### config.mk
export PLATFORM = asap7
export DESIGN_NAME = nasti_write_engine
export DESIGN_NICKNAME = d
export VERILOG_FILES = /design/src/rtl/nasti_write_engine_pkg.sv /design/src/rtl/nasti_write_engine_addr_gen.sv /design/src/rtl/nasti_write_engine.sv
export SDC_FILE = /design/constraint.sdc
export NUM_CORES = 1
export LEC_CHECK = 0
export BUFFER_PORTS_ARGS = -buffer_cell BUFx3_ASAP7_75t_R
export CAP_MARGIN = 10
export CORE_ASPECT_RATIO = 0.75
export CORE_MARGIN = 1.5
export CORE_UTILIZATION = 45
export CORNER = TC
export CTS_CLUSTER_SIZE = 24
export DETAILED_ROUTE_END_ITERATION = 8
export GPL_ROUTABILITY_DRIVEN = 0
export MAX_ROUTING_LAYER = M5
export PLACE_DENSITY = 0.74
export SLEW_MARGIN = 20
export SYNTH_ARGS = -nofsm -noshare
export SYNTH_HDL_FRONTEND = slang
export SYNTH_SLANG_ARGS = --single-unit
### constraint.sdc
# times in ps, capacitances in fF
create_clock -name core_clk -period 530 [get_ports core_clk]
set_input_delay 26.5 -clock core_clk [delete_from_list [all_inputs] [get_ports core_clk]]
set_output_delay 26.5 -clock core_clk [all_outputs]
set_load 1 [all_outputs]
### src/rtl/nasti_write_engine_pkg.sv
// Shared NASTI write-path types, burst/response encodings and engine state type.
// Both the write engine and the address generator import this package.
package nasti_write_engine_pkg;

  localparam int NASTI_ID_WIDTH   = 4;
  localparam int NASTI_ADDR_WIDTH = 32;
  localparam int NASTI_DATA_WIDTH = 64;
  localparam int NASTI_USER_WIDTH = 2;
  localparam int NASTI_STRB_WIDTH = NASTI_DATA_WIDTH / 8;

  localparam logic [1:0] BURST_FIXED = 2'b00;
  localparam logic [1:0] BURST_INCR  = 2'b01;
  localparam logic [1:0] BURST_WRAP  = 2'b10;
  localparam logic [1:0] RESP_OKAY   = 2'b00;
  localparam logic [1:0] RESP_SLVERR = 2'b10;

  typedef struct packed {
    logic [NASTI_ID_WIDTH-1:0]   id;
    logic [NASTI_ADDR_WIDTH-1:0] addr;
    logic [7:0]                  len;
    logic [2:0]                  size;
    logic [1:0]                  burst;
    logic [NASTI_USER_WIDTH-1:0] user;
  } aw_trans;

  typedef struct packed {
    logic [NASTI_DATA_WIDTH-1:0] data;
    logic [NASTI_STRB_WIDTH-1:0] strb;
    logic                        last;
  } w_trans;

  typedef struct packed {
    logic [NASTI_ID_WIDTH-1:0]   id;
    logic [1:0]                  resp;
    logic [NASTI_USER_WIDTH-1:0] user;
  } b_trans;

  typedef enum logic [1:0] {
    IDLE = 2'd0,
    DATA = 2'd1,
    RESP = 2'd2
  } state_t;

  // log2(len+1) for the legal WRAP lengths; 0 flags an illegal WRAP length.
  function automatic logic [3:0] wrap_shift(input logic [7:0] len);
    case (len)
      8'd1:    return 4'd1;
      8'd3:    return 4'd2;
      8'd7:    return 4'd3;
      8'd15:   return 4'd4;
      default: return 4'd0;
    endcase
  endfunction

endpackage

### src/rtl/nasti_write_engine_addr_gen.sv
// Combinational next-beat byte address for FIXED, INCR and WRAP bursts.
// Kept standalone so the read engine can share the same address rules.
module nasti_addr_gen
  import nasti_write_engine_pkg::*;
#(
  parameter int ADDR_WIDTH = NASTI_ADDR_WIDTH
) (
  input  logic [ADDR_WIDTH-1:0] addr,
  input  logic [2:0]            size,
  input  logic [7:0]            len,
  input  logic [1:0]            burst,
  output logic [ADDR_WIDTH-1:0] next_addr
);

  localparam logic [ADDR_WIDTH-1:0] ONE = {{(ADDR_WIDTH-1){1'b0}}, 1'b1};

  logic [ADDR_WIDTH-1:0] beat_bytes;
  logic [ADDR_WIDTH-1:0] wrap_bytes;
  logic [ADDR_WIDTH-1:0] incr_next;
  logic [ADDR_WIDTH-1:0] wrap_next;

  // INCR realigns after the first (possibly unaligned) beat; WRAP folds back at the wrap boundary.
  always_comb begin
    beat_bytes = ONE << size;
    wrap_bytes = beat_bytes << wrap_shift(len);
    incr_next  = (addr & ~(beat_bytes - ONE)) + beat_bytes;
    wrap_next  = addr + beat_bytes;
    if ((wrap_next & (wrap_bytes - ONE)) == '0) begin
      wrap_next = wrap_next - wrap_bytes;
    end
    case (burst)
      BURST_INCR: next_addr = incr_next;
      BURST_WRAP: next_addr = wrap_next;
      default:    next_addr = addr;
    endcase
  end

endmodule

### src/rtl/nasti_write_engine.sv
// Core-clock NASTI write engine: pops one AW, emits one memory command per W beat,
// then pushes a single B response for the burst.
module nasti_write_engine
  import nasti_write_engine_pkg::*;
#(
  parameter int C_NASTI_ID_WIDTH   = NASTI_ID_WIDTH,
  parameter int C_NASTI_ADDR_WIDTH = NASTI_ADDR_WIDTH,
  parameter int C_NASTI_DATA_WIDTH = NASTI_DATA_WIDTH,
  parameter int C_NASTI_USER_WIDTH = NASTI_USER_WIDTH
) (
  input  logic                            core_clk,
  input  logic                            core_arstn,
  input  aw_trans                         aw_rdata,
  input  logic                            aw_rempty,
  output logic                            aw_rden,
  input  w_trans                          w_rdata,
  input  logic                            w_rempty,
  output logic                            w_rden,
  output b_trans                          b_wdata,
  input  logic                            b_wfull,
  output logic                            b_wren,
  output logic                            cmd_valid,
  input  logic                            cmd_ready,
  output logic [C_NASTI_ADDR_WIDTH-1:0]   cmd_addr,
  output logic [C_NASTI_DATA_WIDTH-1:0]   cmd_data,
  output logic [C_NASTI_DATA_WIDTH/8-1:0] cmd_strb
);

  localparam logic [2:0] SIZE_MAX = 3'($clog2(C_NASTI_DATA_WIDTH / 8));

  state_t                          state;
  state_t                          state_nxt;
  logic [C_NASTI_ID_WIDTH-1:0]     id_q;
  logic [C_NASTI_USER_WIDTH-1:0]   user_q;
  logic [7:0]                      len_q;
  logic [2:0]                      size_q;
  logic [1:0]                      burst_q;
  logic [7:0]                      cnt;
  logic [C_NASTI_ADDR_WIDTH-1:0]   addr;
  logic [C_NASTI_ADDR_WIDTH-1:0]   next_addr;
  logic [C_NASTI_ADDR_WIDTH-1:0]   size_mask;
  logic                            aw_bad;
  logic                            drop_cmds;
  logic                            resp_err;
  logic                            last_beat;

  // An illegal AW is still fully drained, but never reaches the command interface.
  always_comb begin
    size_mask = ~({C_NASTI_ADDR_WIDTH{1'b1}} << aw_rdata.size);
    aw_bad    = 1'b0;
    if (aw_rdata.burst == 2'b11) begin
      aw_bad = 1'b1;
    end
    if (aw_rdata.size > SIZE_MAX) begin
      aw_bad = 1'b1;
    end
    if (aw_rdata.burst == BURST_WRAP &&
        (wrap_shift(aw_rdata.len) == 4'd0 || (aw_rdata.addr & size_mask) != '0)) begin
      aw_bad = 1'b1;
    end
  end

  assign last_beat = (cnt == len_q);

  nasti_addr_gen #(
    .ADDR_WIDTH (C_NASTI_ADDR_WIDTH)
  ) u_addr_gen (
    .addr      (addr),
    .size      (size_q),
    .len       (len_q),
    .burst     (burst_q),
    .next_addr (next_addr)
  );

  always_comb begin
    state_nxt = state;
    aw_rden   = 1'b0;
    w_rden    = 1'b0;
    cmd_valid = 1'b0;
    b_wren    = 1'b0;
    case (state)
      IDLE: begin
        if (!aw_rempty) begin
          aw_rden   = 1'b1;
          state_nxt = DATA;
        end
      end
      DATA: begin
        if (drop_cmds) begin
          w_rden = !w_rempty;
        end else begin
          cmd_valid = !w_rempty;
          w_rden    = !w_rempty && cmd_ready;
        end
        if (w_rden && last_beat) begin
          state_nxt = RESP;
        end
      end
      RESP: begin
        b_wren = !b_wfull;
        if (!b_wfull) begin
          state_nxt = IDLE;
        end
      end
      default: state_nxt = IDLE;
    endcase
  end

  // Payload outputs are forced to zero whenever they carry no meaning.
  always_comb begin
    cmd_addr = '0;
    cmd_data = '0;
    cmd_strb = '0;
    b_wdata  = '0;
    if (cmd_valid) begin
      cmd_addr = addr;
      cmd_data = w_rdata.data;
      cmd_strb = w_rdata.strb;
    end
    if (state == RESP) begin
      b_wdata.id   = id_q;
      b_wdata.resp = resp_err ? RESP_SLVERR : RESP_OKAY;
      b_wdata.user = user_q;
    end
  end

  always_ff @(posedge core_clk or negedge core_arstn) begin
    if (!core_arstn) begin
      state <= IDLE;
    end else begin
      state <= state_nxt;
    end
  end

  always_ff @(posedge core_clk or negedge core_arstn) begin
    if (!core_arstn) begin
      id_q      <= '0;
      user_q    <= '0;
      len_q     <= '0;
      size_q    <= '0;
      burst_q   <= '0;
      cnt       <= '0;
      addr      <= '0;
      drop_cmds <= 1'b0;
      resp_err  <= 1'b0;
    end else begin
      if (aw_rden) begin
        id_q      <= aw_rdata.id;
        user_q    <= aw_rdata.user;
        len_q     <= aw_rdata.len;
        size_q    <= aw_rdata.size;
        burst_q   <= aw_rdata.burst;
        cnt       <= '0;
        addr      <= aw_rdata.addr;
        drop_cmds <= aw_bad;
        resp_err  <= aw_bad;
      end
      // The beat count, not w_last, decides where the burst ends.
      if (w_rden) begin
        if (w_rdata.last != last_beat) begin
          resp_err <= 1'b1;
        end
        cnt  <= cnt + 8'd1;
        addr <= next_addr;
      end
    end
  end

endmodule
==> results.ini, run 1 <==
[outcome]
status = complete, but fails checks
violations = setup timing

[synth]
yosysSeqAreaShare_pct = 21.45
synth.avg_cell_area_um2 = 0.1167
netlist_area_um2 = 111.3
synth_flop_cell = DFFASRHQNx1
synthArstFlopShare_pct = 100.0
synth_warnings = 1
ys_ff_latch = 63
syn_inst = 954
synth_cell_type_count = 46

[cells_and_area]
design_area_um2 = 154.4
drive_gt1_share_pct = 55.59
final_cells = 1521
area_growth_syn_to_layout_pct = 38.69
nNetsFinal = 1547
diodes = 0
multi_input_area_um2 = 80.02
postLayoutCoreUtil_pct = 63.05
regArea_um2 = 23.88
fillers = 1323

[clock_tree]
clk_latency_ps = 66
htree_levels = 3
numCtsBuffers = 9
clockRootBuffer = BUFx4
cts_sinks = 63
cts_tree = built
clk_pin_slew_ps = 25
cts_buffer_depth = 2

[floorplanning]
core_area_um2 = 244.9
rows = 50
num_io_pins = 246
die_h_um = 16.62
start_util_pct = 45.46
die_x_um = 21.16
die_area_um2 = 351.8

[min_path]
holdCritStartpoint = aw_rdata[17]
hold_class = input pin to flop
hold_depth = 4

[timing]
setup_viol = 16
finalSetupTns_ps = -111.6
timing.fmax_mhz = 1843
rsz0062_at_grt = yes
finalCritPeriodShare_pct = 102.4
setup_ws_ps = -12.70
tightest_slew_ps = 222.2
clock_skew_ps = 5.293
final-max-slew-violation-count = 0
maxSlewHeadroom_pct = 30.56
hold_ws_ps = 1.757
hold_violations = 0
min_period_ps = 542.7

[placed_design]
dp_cells = 1439
placed_area_um2 = 146.7
io_buffers = 244
pre_cts_ws_ps = -13.47
dp_hpwl_mm = 2.808

[setup_path]
r2r-start = len_q[1]$_DFFE_PN0P_
worst-setup-path-type = flop to flop
cp_data_arrival_time_ps = 587
cp_top_family = simple AND/OR/NAND/NOR gates
cp_slowest_cell = DFFASRHQNx1
cp.required_ps = 575
cp_max_fo = 5
startpoint_type = flop
path_depth = 12
path_cells = XNOR2x1, AND5x2, XNOR2x2, OR4x1, AO21x1, AO32x1, AO221x1, OR4x1, OR2x2, OR5x1, OA211x2, OAI22x1
cp-startpoint = len_q[1]$_DFFE_PN0P_
max_stage_delay_ps = 81
cpMostUsedCell = OR4x1
cp-end-kind = flop
critPathBufInv = 0
reg2regPathDepth = 12

[global_routing]
grt_max_degree = 90
grt_first_pass_wirelength_mm = 5.404
grt_overflow = 0
first_global_vias = 10240
track_usage_pct = 15.23

[pwr]
p_per_area_nw_per_um2 = 11820
peakVddDrop_mv = 3.473
power_mw = 1.825
p_leak_nw = 148.9

[detailed_routing]
m2Wirelength_mm = 1.288
m4WireLength_um = 518
final_antenna_net_count = 0
vias = 11190
dr.pass1.iters = 4
drcViolationCount = 0
via_per_inst = 7.355
dr_wl_m3_mm = 1.559
wl_mm = 3.534
routedWlPerCell_um = 2.323
drt_iter0_drc = 295

[job]
drv_cap = 0

==> flip-flops by register name, summed over array words and instances, names as in the netlist <==
| signal | count |
|---|---|
| addr | 32 |
| burst_q | 2 |
| cnt | 8 |
| drop_cmds | 1 |
| id_q | 4 |
| len_q | 8 |
| resp_err | 1 |
| size_q | 3 |
| state | 2 |
| user_q | 2 |
==> cells in the mapped netlist, types with 2 or more instances <==
| cell type | count | share of area (%) |
|---|---|---|
| AO33x2 | 2 | 0.26 |
| NOR2x1 | 45 | 3.5 |
| OR2x2 | 26 | 2.0 |
| NAND2x1 | 49 | 3.8 |
| XOR2x2 | 7 | 1.0 |
| AO21x1 | 90 | 7.1 |
| OR4x1 | 31 | 2.8 |
| AO31x2 | 6 | 1.3 |
| MAJx2 | 5 | 0.59 |
| DFFASRHQNx1 | 63 | 21 |
| AO211x2 | 2 | 0.42 |
| NOR3x1 | 6 | 0.86 |
| AND4x1 | 11 | 1.0 |
| BUFx6f | 3 | 0.39 |
| BUFx3 | 6 | 0.47 |
| INVx1 | 71 | 2.8 |
| XNOR2x2 | 47 | 6.8 |
| BUFx2 | 54 | 3.5 |
| OA211x2 | 24 | 2.5 |
| NAND3x1 | 2 | 0.29 |
| OAI22x1 | 9 | 1.2 |
| AOI22x1 | 3 | 0.39 |
| OA21x2 | 33 | 3.0 |
| AO32x1 | 7 | 0.73 |
| OR3x1 | 47 | 3.7 |
| OAI21x1 | 26 | 2.7 |
| XNOR2x1 | 5 | 0.79 |
| AND3x1 | 46 | 3.6 |
| AO22x1 | 3 | 0.35 |
| AOI21x1 | 17 | 1.8 |
| AND2x2 | 150 | 12 |
| OA33x2 | 2 | 0.26 |
| AOI211x1 | 5 | 0.79 |
| OR5x1 | 18 | 1.9 |
| AO221x1 | 15 | 2.0 |
| AND5x1 | 8 | 0.84 |
==> final timing paths <==
check                                   endpoint  slack, ps
setup / recovery            addr[21]$_DFFE_PN0P_        -13
hold / removal               addr[2]$_DFFE_PN0P_          2
setup reg to reg            addr[21]$_DFFE_PN0P_        -13
hold reg to reg               cnt[6]$_DFFE_PN0P_         67
max in group asynchronous  size_q[0]$_DFFE_PN0P_        447
min in group asynchronous    addr[7]$_DFFE_PN0P_         15
==> logic make-up after synthesis <==
family                     share of synthesized area [%]
AOI/OAI and AO/OA                                  25.48
xor gates and xnor gates                           8.564
adders and majority gates                         0.7726
buffers and inverters                              7.189
DFF                                                21.45
other                                            0.07856
and+or+nand+nor                                    36.47
==> what timing repair did <==
item | in CTS | in global routing
gates resized for setup | 8 | 2
hold buffers | 55 | 3
setup buffers | 5 | 1
endpoints found under the hold margin | 59 | 29
pin swaps | 8 | 3
endpoints found under the setup margin | 17 | 25
==> routing by layer <==
layer	vias up	GRT usage, %	share of wire, %
M5	0	2.977	4.7
M4	215	5.004	15
M3	949	21.98	44
M1	4212	-	-
M6	0	-	0
M2	5811	27.26	36
M7	-	-	0
==> cells in the final DEF (no fill, tap or decap), types with 6 or more instances in the layout <==
cell type | netlist | routed
OR2x2 | 26 | 26
OR5x1 | 18 | 18
NAND2x1 | 49 | 48
XNOR2x2 | 47 | 47
BUFx3 | 6 | 382
BUFx2 | 54 | 58
OAI22x1 | 9 | 9
INVx1 | 71 | 67
AO221x1 | 15 | 15
BUFx6f | 3 | 9
AOI21x1 | 17 | 17
BUFx4 | 0 | 9
OR3x1 | 47 | 46
NOR3x1 | 6 | 6
AO21x1 | 90 | 89
AND2x2 | 150 | 148
NOR2x1 | 45 | 44
OAI21x1 | 26 | 26
XOR2x2 | 7 | 7
TIEHIx1 | 1 | 63
OA211x2 | 24 | 24
AO31x2 | 6 | 6
AO32x1 | 7 | 7
AND3x1 | 46 | 45
AND5x1 | 8 | 6
DFFASRHQNx1 | 63 | 63
OA21x2 | 33 | 33
AND4x1 | 11 | 11
OR4x1 | 31 | 31
==> tightest hold or removal path: cells and delay by family <==
kind	cells	cell delay [ps]
AOI/OAI and AO/OA	2	24
buffers and inverters	2	33
==> final cells by class <==
class | instances | area share, %
Multi-Input combinational cell | 755 | 51.81
Timing Repair Buffer | 452 | 25.72
Sequential cell | 63 | 15.46
Inverter | 71 | 2.049
Tap cell | 100 | 1.888
Tie cell | 64 | 1.813
Clock buffer | 12 | 0.9913
Clock inverter | 4 | 0.2644
==> power by group <==
part	leakage (nW)	internal, mW	switching, mW
registers	10.6	0.213	0.0700
clock network	2.51	0.0587	0.0616
logic	136	0.758	0.664
total	149	1.03	0.796
(Power assumes the default switching activity.)
==> inputs of run 2 (changes only) <==
--- a/config.mk
+++ b/config.mk
@@ -8,14 +8,13 @@
 export BUFFER_PORTS_ARGS = -buffer_cell BUFx3_ASAP7_75t_R
 export CAP_MARGIN = 10
 export CORE_ASPECT_RATIO = 0.75
-export CORE_MARGIN = 1.5
-export CORE_UTILIZATION = 45
+export CORE_MARGIN = 2
+export CORE_UTILIZATION = 30
 export CORNER = TC
 export CTS_CLUSTER_SIZE = 24
 export DETAILED_ROUTE_END_ITERATION = 8
 export GPL_ROUTABILITY_DRIVEN = 0
 export MAX_ROUTING_LAYER = M5
-export PLACE_DENSITY = 0.74
 export SLEW_MARGIN = 20
 export SYNTH_ARGS = -nofsm -noshare
 export SYNTH_HDL_FRONTEND = slang
==> constraint.sdc (replaced) <==
# times in ps, capacitances in fF
create_clock -name core_clk -period 560 [get_ports core_clk]
set_input_delay 28 -clock core_clk [delete_from_list [all_inputs] [get_ports core_clk]]
set_output_delay 28 -clock core_clk [all_outputs]
set_load 1 [all_outputs]
==> results.ini, run 2 (synthesis gave the netlist of run 1 again) <==
[outcome]
status = completed

[clock_tree]
numCtsBuffers = 9  ; unchanged
clk_latency_ps = 57  ; -8 ps
clockRootBuffer = BUFx8
clk_pin_slew_ps = 16  ; -9 ps
cts_sinks = 63  ; unchanged
htree_levels = 3  ; unchanged
cts_tree = built
cts_buffer_depth = 2  ; unchanged

[setup_path]
r2r_slack_ps = 8  ; +20 ps
worst-setup-path-type = flop to flop
r2r-start = size_q[0]$_DFFE_PN0P_
cp_data_arrival_time_ps = 591  ; +4 ps
r2r_end = addr[31]$_DFFE_PN0P_
startpoint_type = flop
cp-end-kind = flop
cp.required_ps = 599  ; +24 ps
cp_max_fo = 9  ; +4
reg2regPathDepth = 13  ; +1

[detailed_routing]
final_antenna_net_count = 0  ; unchanged
dr.pass1.iters = 4  ; unchanged
vias = 10760  ; -3.8%
top_layer_used = M5
dr_wl_m3_mm = 1.544  ; -0.96%
routedWlPerCell_um = 2.633  ; +13%
m2Wirelength_mm = 1.516  ; +18%
m4WireLength_um = 528  ; +1.9%
drt_iter0_drc = 303  ; +2.7%
via_per_inst = 7.467  ; +1.5%
drcViolationCount = 0  ; unchanged
wl_mm = 3.794  ; +7.4%

[timing]
hold_violations = 0  ; unchanged
setup_ws_ps = 7.513  ; +20.22 ps
maxSlewHeadroom_pct = 33.97  ; +3.4 points
final-max-slew-violation-count = 0  ; unchanged
finalCritPeriodShare_pct = 98.66  ; -3.7 points
clock_skew_ps = 4.261  ; -1.032 ps
timing.fmax_mhz = 1810  ; -1.8%
tightest_slew_ps = 211.3  ; -10.91 ps
hold_ws_ps = 4.853  ; +3.097 ps
min_period_ps = 552.5  ; +9.785 ps
setup_viol = 0  ; -16

[placed_design]
pre_cts_ws_ps = 0.8807  ; +14.35 ps
io_buffers = 244  ; unchanged
dp_cells = 1388  ; -3.5%
dp_hpwl_mm = 3.044  ; +8.4%
placed_area_um2 = 140.5  ; -4.2%

[cells_and_area]
nNetsFinal = 1445  ; -6.6%
layout_common_cells = BUFx3 (322), AND2x2 (150), AO21x1 (89)
fillers = 1858  ; +40%
largest_reg_flops = 32  ; unchanged
reg_top3 = addr x32, cnt x8, len_q x8
drive_gt1_share_pct = 51.78  ; -3.8 points
design_area_um2 = 146.6  ; -5.1%
largest-register = addr
final_cells = 1441  ; -5.3%
layout_commonest_cell = BUFx3
area_growth_syn_to_layout_pct = 31.66
diodes = 0  ; unchanged

[job]
drv_cap = 0  ; unchanged

[pwr]
power_mw = 1.651  ; -9.6%
p_per_area_nw_per_um2 = 11260  ; -4.7%
p_leak_nw = 136.5  ; -8.3%
peakVddDrop_mv = 3.219  ; -7.3%

[floorplanning]
die_area_um2 = 542.9  ; +54%
start_util_pct = 30.54  ; -15 points
die_h_um = 20.68  ; +24%
core_area_um2 = 364.6  ; +49%
rows = 61  ; +22%
num_io_pins = 246  ; unchanged
die_x_um = 26.25  ; +24%

[min_path]
min_to = addr[24]$_DFFE_PN0P_
hold_class = input pin to flop
holdCritStartpoint = aw_rdata[39]
hold_depth = 4  ; unchanged

[global_routing]
first_global_vias = 9558  ; -6.6%
grt_max_degree = 64  ; -29%
track_usage_pct = 10.57  ; -4.7 points
grt_overflow = 0  ; unchanged
grt_first_pass_wirelength_mm = 5.587  ; +3.4%

[run 2: changes by cell type in the layout (fill, tap and decap cells not counted), moves of 4 or more]
cell / delta
BUFx4: -9
BUFx3: -60
BUFx6f: -4
BUFx8: +10
BUFx2: -36
[run 2: worst max-delay path by stage]
stage,startpoint,endpoint,slack (ps),cells after the start
finish,size_q[0]$_DFFE_PN0P_,addr[31]$_DFFE_PN0P_,8,13
detailed placement,size_q[0]$_DFFE_PN0P_,addr[31]$_DFFE_PN0P_,0.9,13
CTS,size_q[0]$_DFFE_PN0P_,addr[31]$_DFFE_PN0P_,3,13
global route,size_q[0]$_DFFE_PN0P_,addr[31]$_DFFE_PN0P_,-0.9,13
global placement,size_q[0]$_DFFE_PN0P_,addr[31]$_DFFE_PN0P_,4,13
floorplan,addr[0]$_DFFE_PN0P_,addr[21]$_DFFE_PN0P_,-1,13
[run 2: metal layers]
layer  global-route usage, %  vias up
M2                     19.46     5682
M6                         -        0
M3                     14.05      869
M7                         -        -
M4                     3.982      202
M1                         -     4007
M5                     2.496        0
[run 2: critical path, stage by stage (launching register included)]
cell and delay, ps:
DFFASRHQNx1 64, BUFx3 30, AND2x2 23, OR4x1 47
AO221x1 40, OAI21x1 14, BUFx3 30, AND5x1 63
AND5x1 56, XNOR2x2 43, OR3x1 30, OR4x1 43
AOI211x1 19, AO211x2 26
[run 2: power breakdown]
part / switching, mW / internal (mW) / leakage [nW]
registers: 0.0675 / 0.203 / 10.6
logic: 0.611 / 0.631 / 122
clock network: 0.0583 / 0.0799 / 3.40
total: 0.737 / 0.914 / 137
[run 2: timing repair]
item                                    4_1_cts  5_1_grt
cloned                                        0        1
hold endpoints to repair                     18       30
endpoints found under the setup margin        1       11
gates resized for setup                       0        6
hold buffers                                 18        3
pin swaps                                     0       13
setup buffers                                 1       12
[run 2: layout make-up]
| class | instances | area (um2) | share of cell area (%) |
|---|---|---|---|
| flip-flops and latches | 63 | 23.88 | 16.29 |
| tie cells | 64 | 2.799 | 1.909 |
| multi-input cells | 755 | 79.65 | 54.33 |
| clock inverters | 3 | 0.2770 | 0.1890 |
| inverters | 71 | 3.135 | 2.138 |
| repair buffers | 350 | 31.07 | 21.19 |
| well taps | 122 | 3.558 | 2.427 |
| clock buffers | 13 | 2.231 | 1.522 |
[run 2: per-stage QoR]
step	util (%)	TNS [ps]
5_1_grt	40.20	-1.258
3_3_place_gp	38.54	0
4_1_cts	39.61	0
2_1_floorplan	-	-1.164
6_report	40.20	0
3_5_place_dp	38.54	0
==> inputs of run 3 (changes only) <==
--- a/config.mk
+++ b/config.mk
@@ -15,7 +15,6 @@
 export DETAILED_ROUTE_END_ITERATION = 8
 export GPL_ROUTABILITY_DRIVEN = 0
 export MAX_ROUTING_LAYER = M5
-export SLEW_MARGIN = 20
 export SYNTH_ARGS = -nofsm -noshare
 export SYNTH_HDL_FRONTEND = slang
 export SYNTH_SLANG_ARGS = --single-unit
==> constraint.sdc (replaced) <==
# times in ps, capacitances in fF
create_clock -name core_clk -period 520 [get_ports core_clk]
set_input_delay 26 -clock core_clk [delete_from_list [all_inputs] [get_ports core_clk]]
set_output_delay 26 -clock core_clk [all_outputs]
set_load 1 [all_outputs]
==> results.ini, run 3 (synthesis gave the netlist of run 1 again) <==
[setup_path]
cp_slowest_cell = DFFASRHQNx1
cp_data_arrival_time_ps = 571  ; -20 ps
startpoint_type = flop
path_cells = AND2x4, AND5x2, XNOR2x2, OR4x1, AO21x1, AO32x1, AO221x1, OR4x1, BUFx3, OR4x1, OA211x2, XNOR2x1, AO221x1
r2r_slack_ps = -13  ; -20 ps
reg2regPathDepth = 13  ; unchanged
max_stage_delay_ps = 78  ; +14 ps
cpMostUsedCell = OR4x1
r2r-start = len_q[6]$_DFFE_PN0P_
worst-setup-path-type = flop to flop
cp.required_ps = 559  ; -40 ps
r2r_end = addr[28]$_DFFE_PN0P_
cp_max_fo = 4  ; -5
cp-end-kind = flop

[job]
drv_cap = 0  ; unchanged

[timing]
setup_ws_ps = -12.73  ; -20.25 ps
rsz0062_at_grt = yes
hold_ws_ps = 3.448  ; -1.406 ps
final-max-slew-violation-count = 0  ; unchanged
min_period_ps = 532.7  ; -19.75 ps
hold_violations = 0  ; unchanged
finalCritPeriodShare_pct = 102.4  ; +3.8 points
clock_skew_ps = 4.354  ; +0.09286 ps
tightest_slew_ps = 209.8  ; -1.478 ps
finalSetupTns_ps = -86.79  ; -86.79 ps
maxSlewHeadroom_pct = 34.43  ; +0.46 points
timing.fmax_mhz = 1877  ; +3.7%
setup_viol = 15  ; +15

[clock_tree]
clockRootBuffer = BUFx8
clk_pin_slew_ps = 17  ; about the same
cts_buffer_depth = 2  ; unchanged
numCtsBuffers = 9  ; unchanged
htree_levels = 3  ; unchanged
cts_tree = built
cts_sinks = 63  ; unchanged
clk_latency_ps = 58  ; about the same

[floorplanning]
die_h_um = 20.68  ; unchanged
die_area_um2 = 542.9  ; unchanged
rows = 61  ; unchanged
num_io_pins = 246  ; unchanged
die_x_um = 26.25  ; unchanged
core_area_um2 = 364.6  ; unchanged
start_util_pct = 30.54  ; unchanged

[cells_and_area]
area_growth_syn_to_layout_pct = 42.41
final_cells = 1567  ; +8.7%
reg_top3 = addr x32, cnt x8, len_q x8
design_area_um2 = 158.6  ; +8.2%
diodes = 0  ; unchanged
postLayoutCoreUtil_pct = 43.49  ; +3.3 points
nNetsFinal = 1571  ; +8.7%
largest_reg_flops = 32  ; unchanged
largest-register = addr
layout_commonest_cell = BUFx3
drive_gt1_share_pct = 56.82  ; +5.0 points
regArea_um2 = 23.88  ; unchanged
fillers = 1882  ; +1.3%
multi_input_area_um2 = 80.37  ; +0.90%
layout_common_cells = BUFx3 (436), AND2x2 (147), AO21x1 (88)

[min_path]
min_to = addr[20]$_DFFE_PN0P_
hold_class = input pin to flop
holdCritStartpoint = aw_rdata[35]
hold_depth = 3  ; -1

[outcome]
violations = setup timing
status = complete, but fails checks

[global_routing]
grt_max_degree = 106  ; +66%
grt_overflow = 0  ; unchanged
grt_first_pass_wirelength_mm = 5.806  ; +3.9%
first_global_vias = 10330  ; +8.1%
track_usage_pct = 10.89  ; +0.32 points

[detailed_routing]
drt_iter0_drc = 260  ; -14%
via_per_inst = 7.150  ; -4.2%
routedWlPerCell_um = 2.465  ; -6.4%
dr.pass1.iters = 4  ; unchanged
drcViolationCount = 0  ; unchanged
wl_mm = 3.863  ; +1.8%
vias = 11200  ; +4.1%
final_antenna_net_count = 0  ; unchanged

[pwr]
p_per_area_nw_per_um2 = 12600  ; +12%
p_leak_nw = 156.9  ; +15%
power_mw = 1.998  ; +21%
peakVddDrop_mv = 3.883  ; +21%

[placed_design]
placed_area_um2 = 151.3  ; +7.7%
dp_cells = 1506  ; +8.5%
io_buffers = 244  ; unchanged
pre_cts_ws_ps = -16.55  ; -17.43 ps
dp_hpwl_mm = 3.143  ; +3.2%

==> run 3: cell count changes in the layout (fill, tap and decap cells not counted), sizes merged <==
cell  delta
BUF    +125
INV      +1
==> run 3: timing repair <==
| action | in CTS | in global routing |
|---|---|---|
| hold buffers | 20 | 1 |
| resized for setup | 13 | 16 |
| hold endpoints to repair | 57 | 7 |
| setup buffers | 15 | 9 |
| endpoints found under the setup margin | 16 | 29 |
| pin swaps | 31 | 29 |
==> run 3: layer usage <==
| layer | global-route usage, % | vias to the layer above | wire length (um) |
|---|---|---|---|
| M6 | - | 0 | 0 |
| M4 | 4.802 | 154 | 542 |
| M7 | - | - | 0 |
| M1 | - | 4260 | - |
| M3 | 15.06 | 796 | 1647 |
| M2 | 19.20 | 5994 | 1516 |
| M5 | 2.042 | 0 | 157 |
==> run 3: worst max-delay path by stage <==
stage	startpoint	end	slack [ps]	cells after the start
2_1_floorplan	addr[0]$_DFFE_PN0P_	addr[31]$_DFFE_PN0P_	-42	13
3_3_place_gp	size_q[2]$_DFFE_PN0P_	addr[28]$_DFFE_PN0P_	-8	16
3_5_place_dp	size_q[2]$_DFFE_PN0P_	addr[28]$_DFFE_PN0P_	-17	16
4_1_cts	size_q[0]$_DFFE_PN0P_	addr[31]$_DFFE_PN0P_	-8	13
5_1_grt	size_q[1]$_DFFE_PN0P_	addr[31]$_DFFE_PN0P_	-26	13
6_report	len_q[6]$_DFFE_PN0P_	addr[28]$_DFFE_PN0P_	-13	13
==> run 3: where the power goes <==
group          leakage [nW]  switching, mW  internal, mW
combinational           143          0.708         0.857
sequential             10.6         0.0724         0.218
clock                  3.15         0.0636        0.0785
total                   157          0.844          1.15
==> run 3: area by class of cell <==
type                    instances  share of cell area [%]
flip-flops and latches         63                   15.06
inverters                      71                   2.014
tie cells                      64                   1.765
well taps                     122                   2.243
clock buffers                  12                   1.278
repair buffers                476                   26.75
multi-input cells             755                   50.68
clock inverters                 4                  0.2115
==> run 3: worst max-delay path, delay by kind of cell (launching register included) <==
kind,cells,cell delay (ps)
AO/OA/AOI/OAI,5,158
AND/OR/NAND/NOR,5,199
XOR/XNOR,2,51
flip-flops,1,78
buffers and inverters,1,25
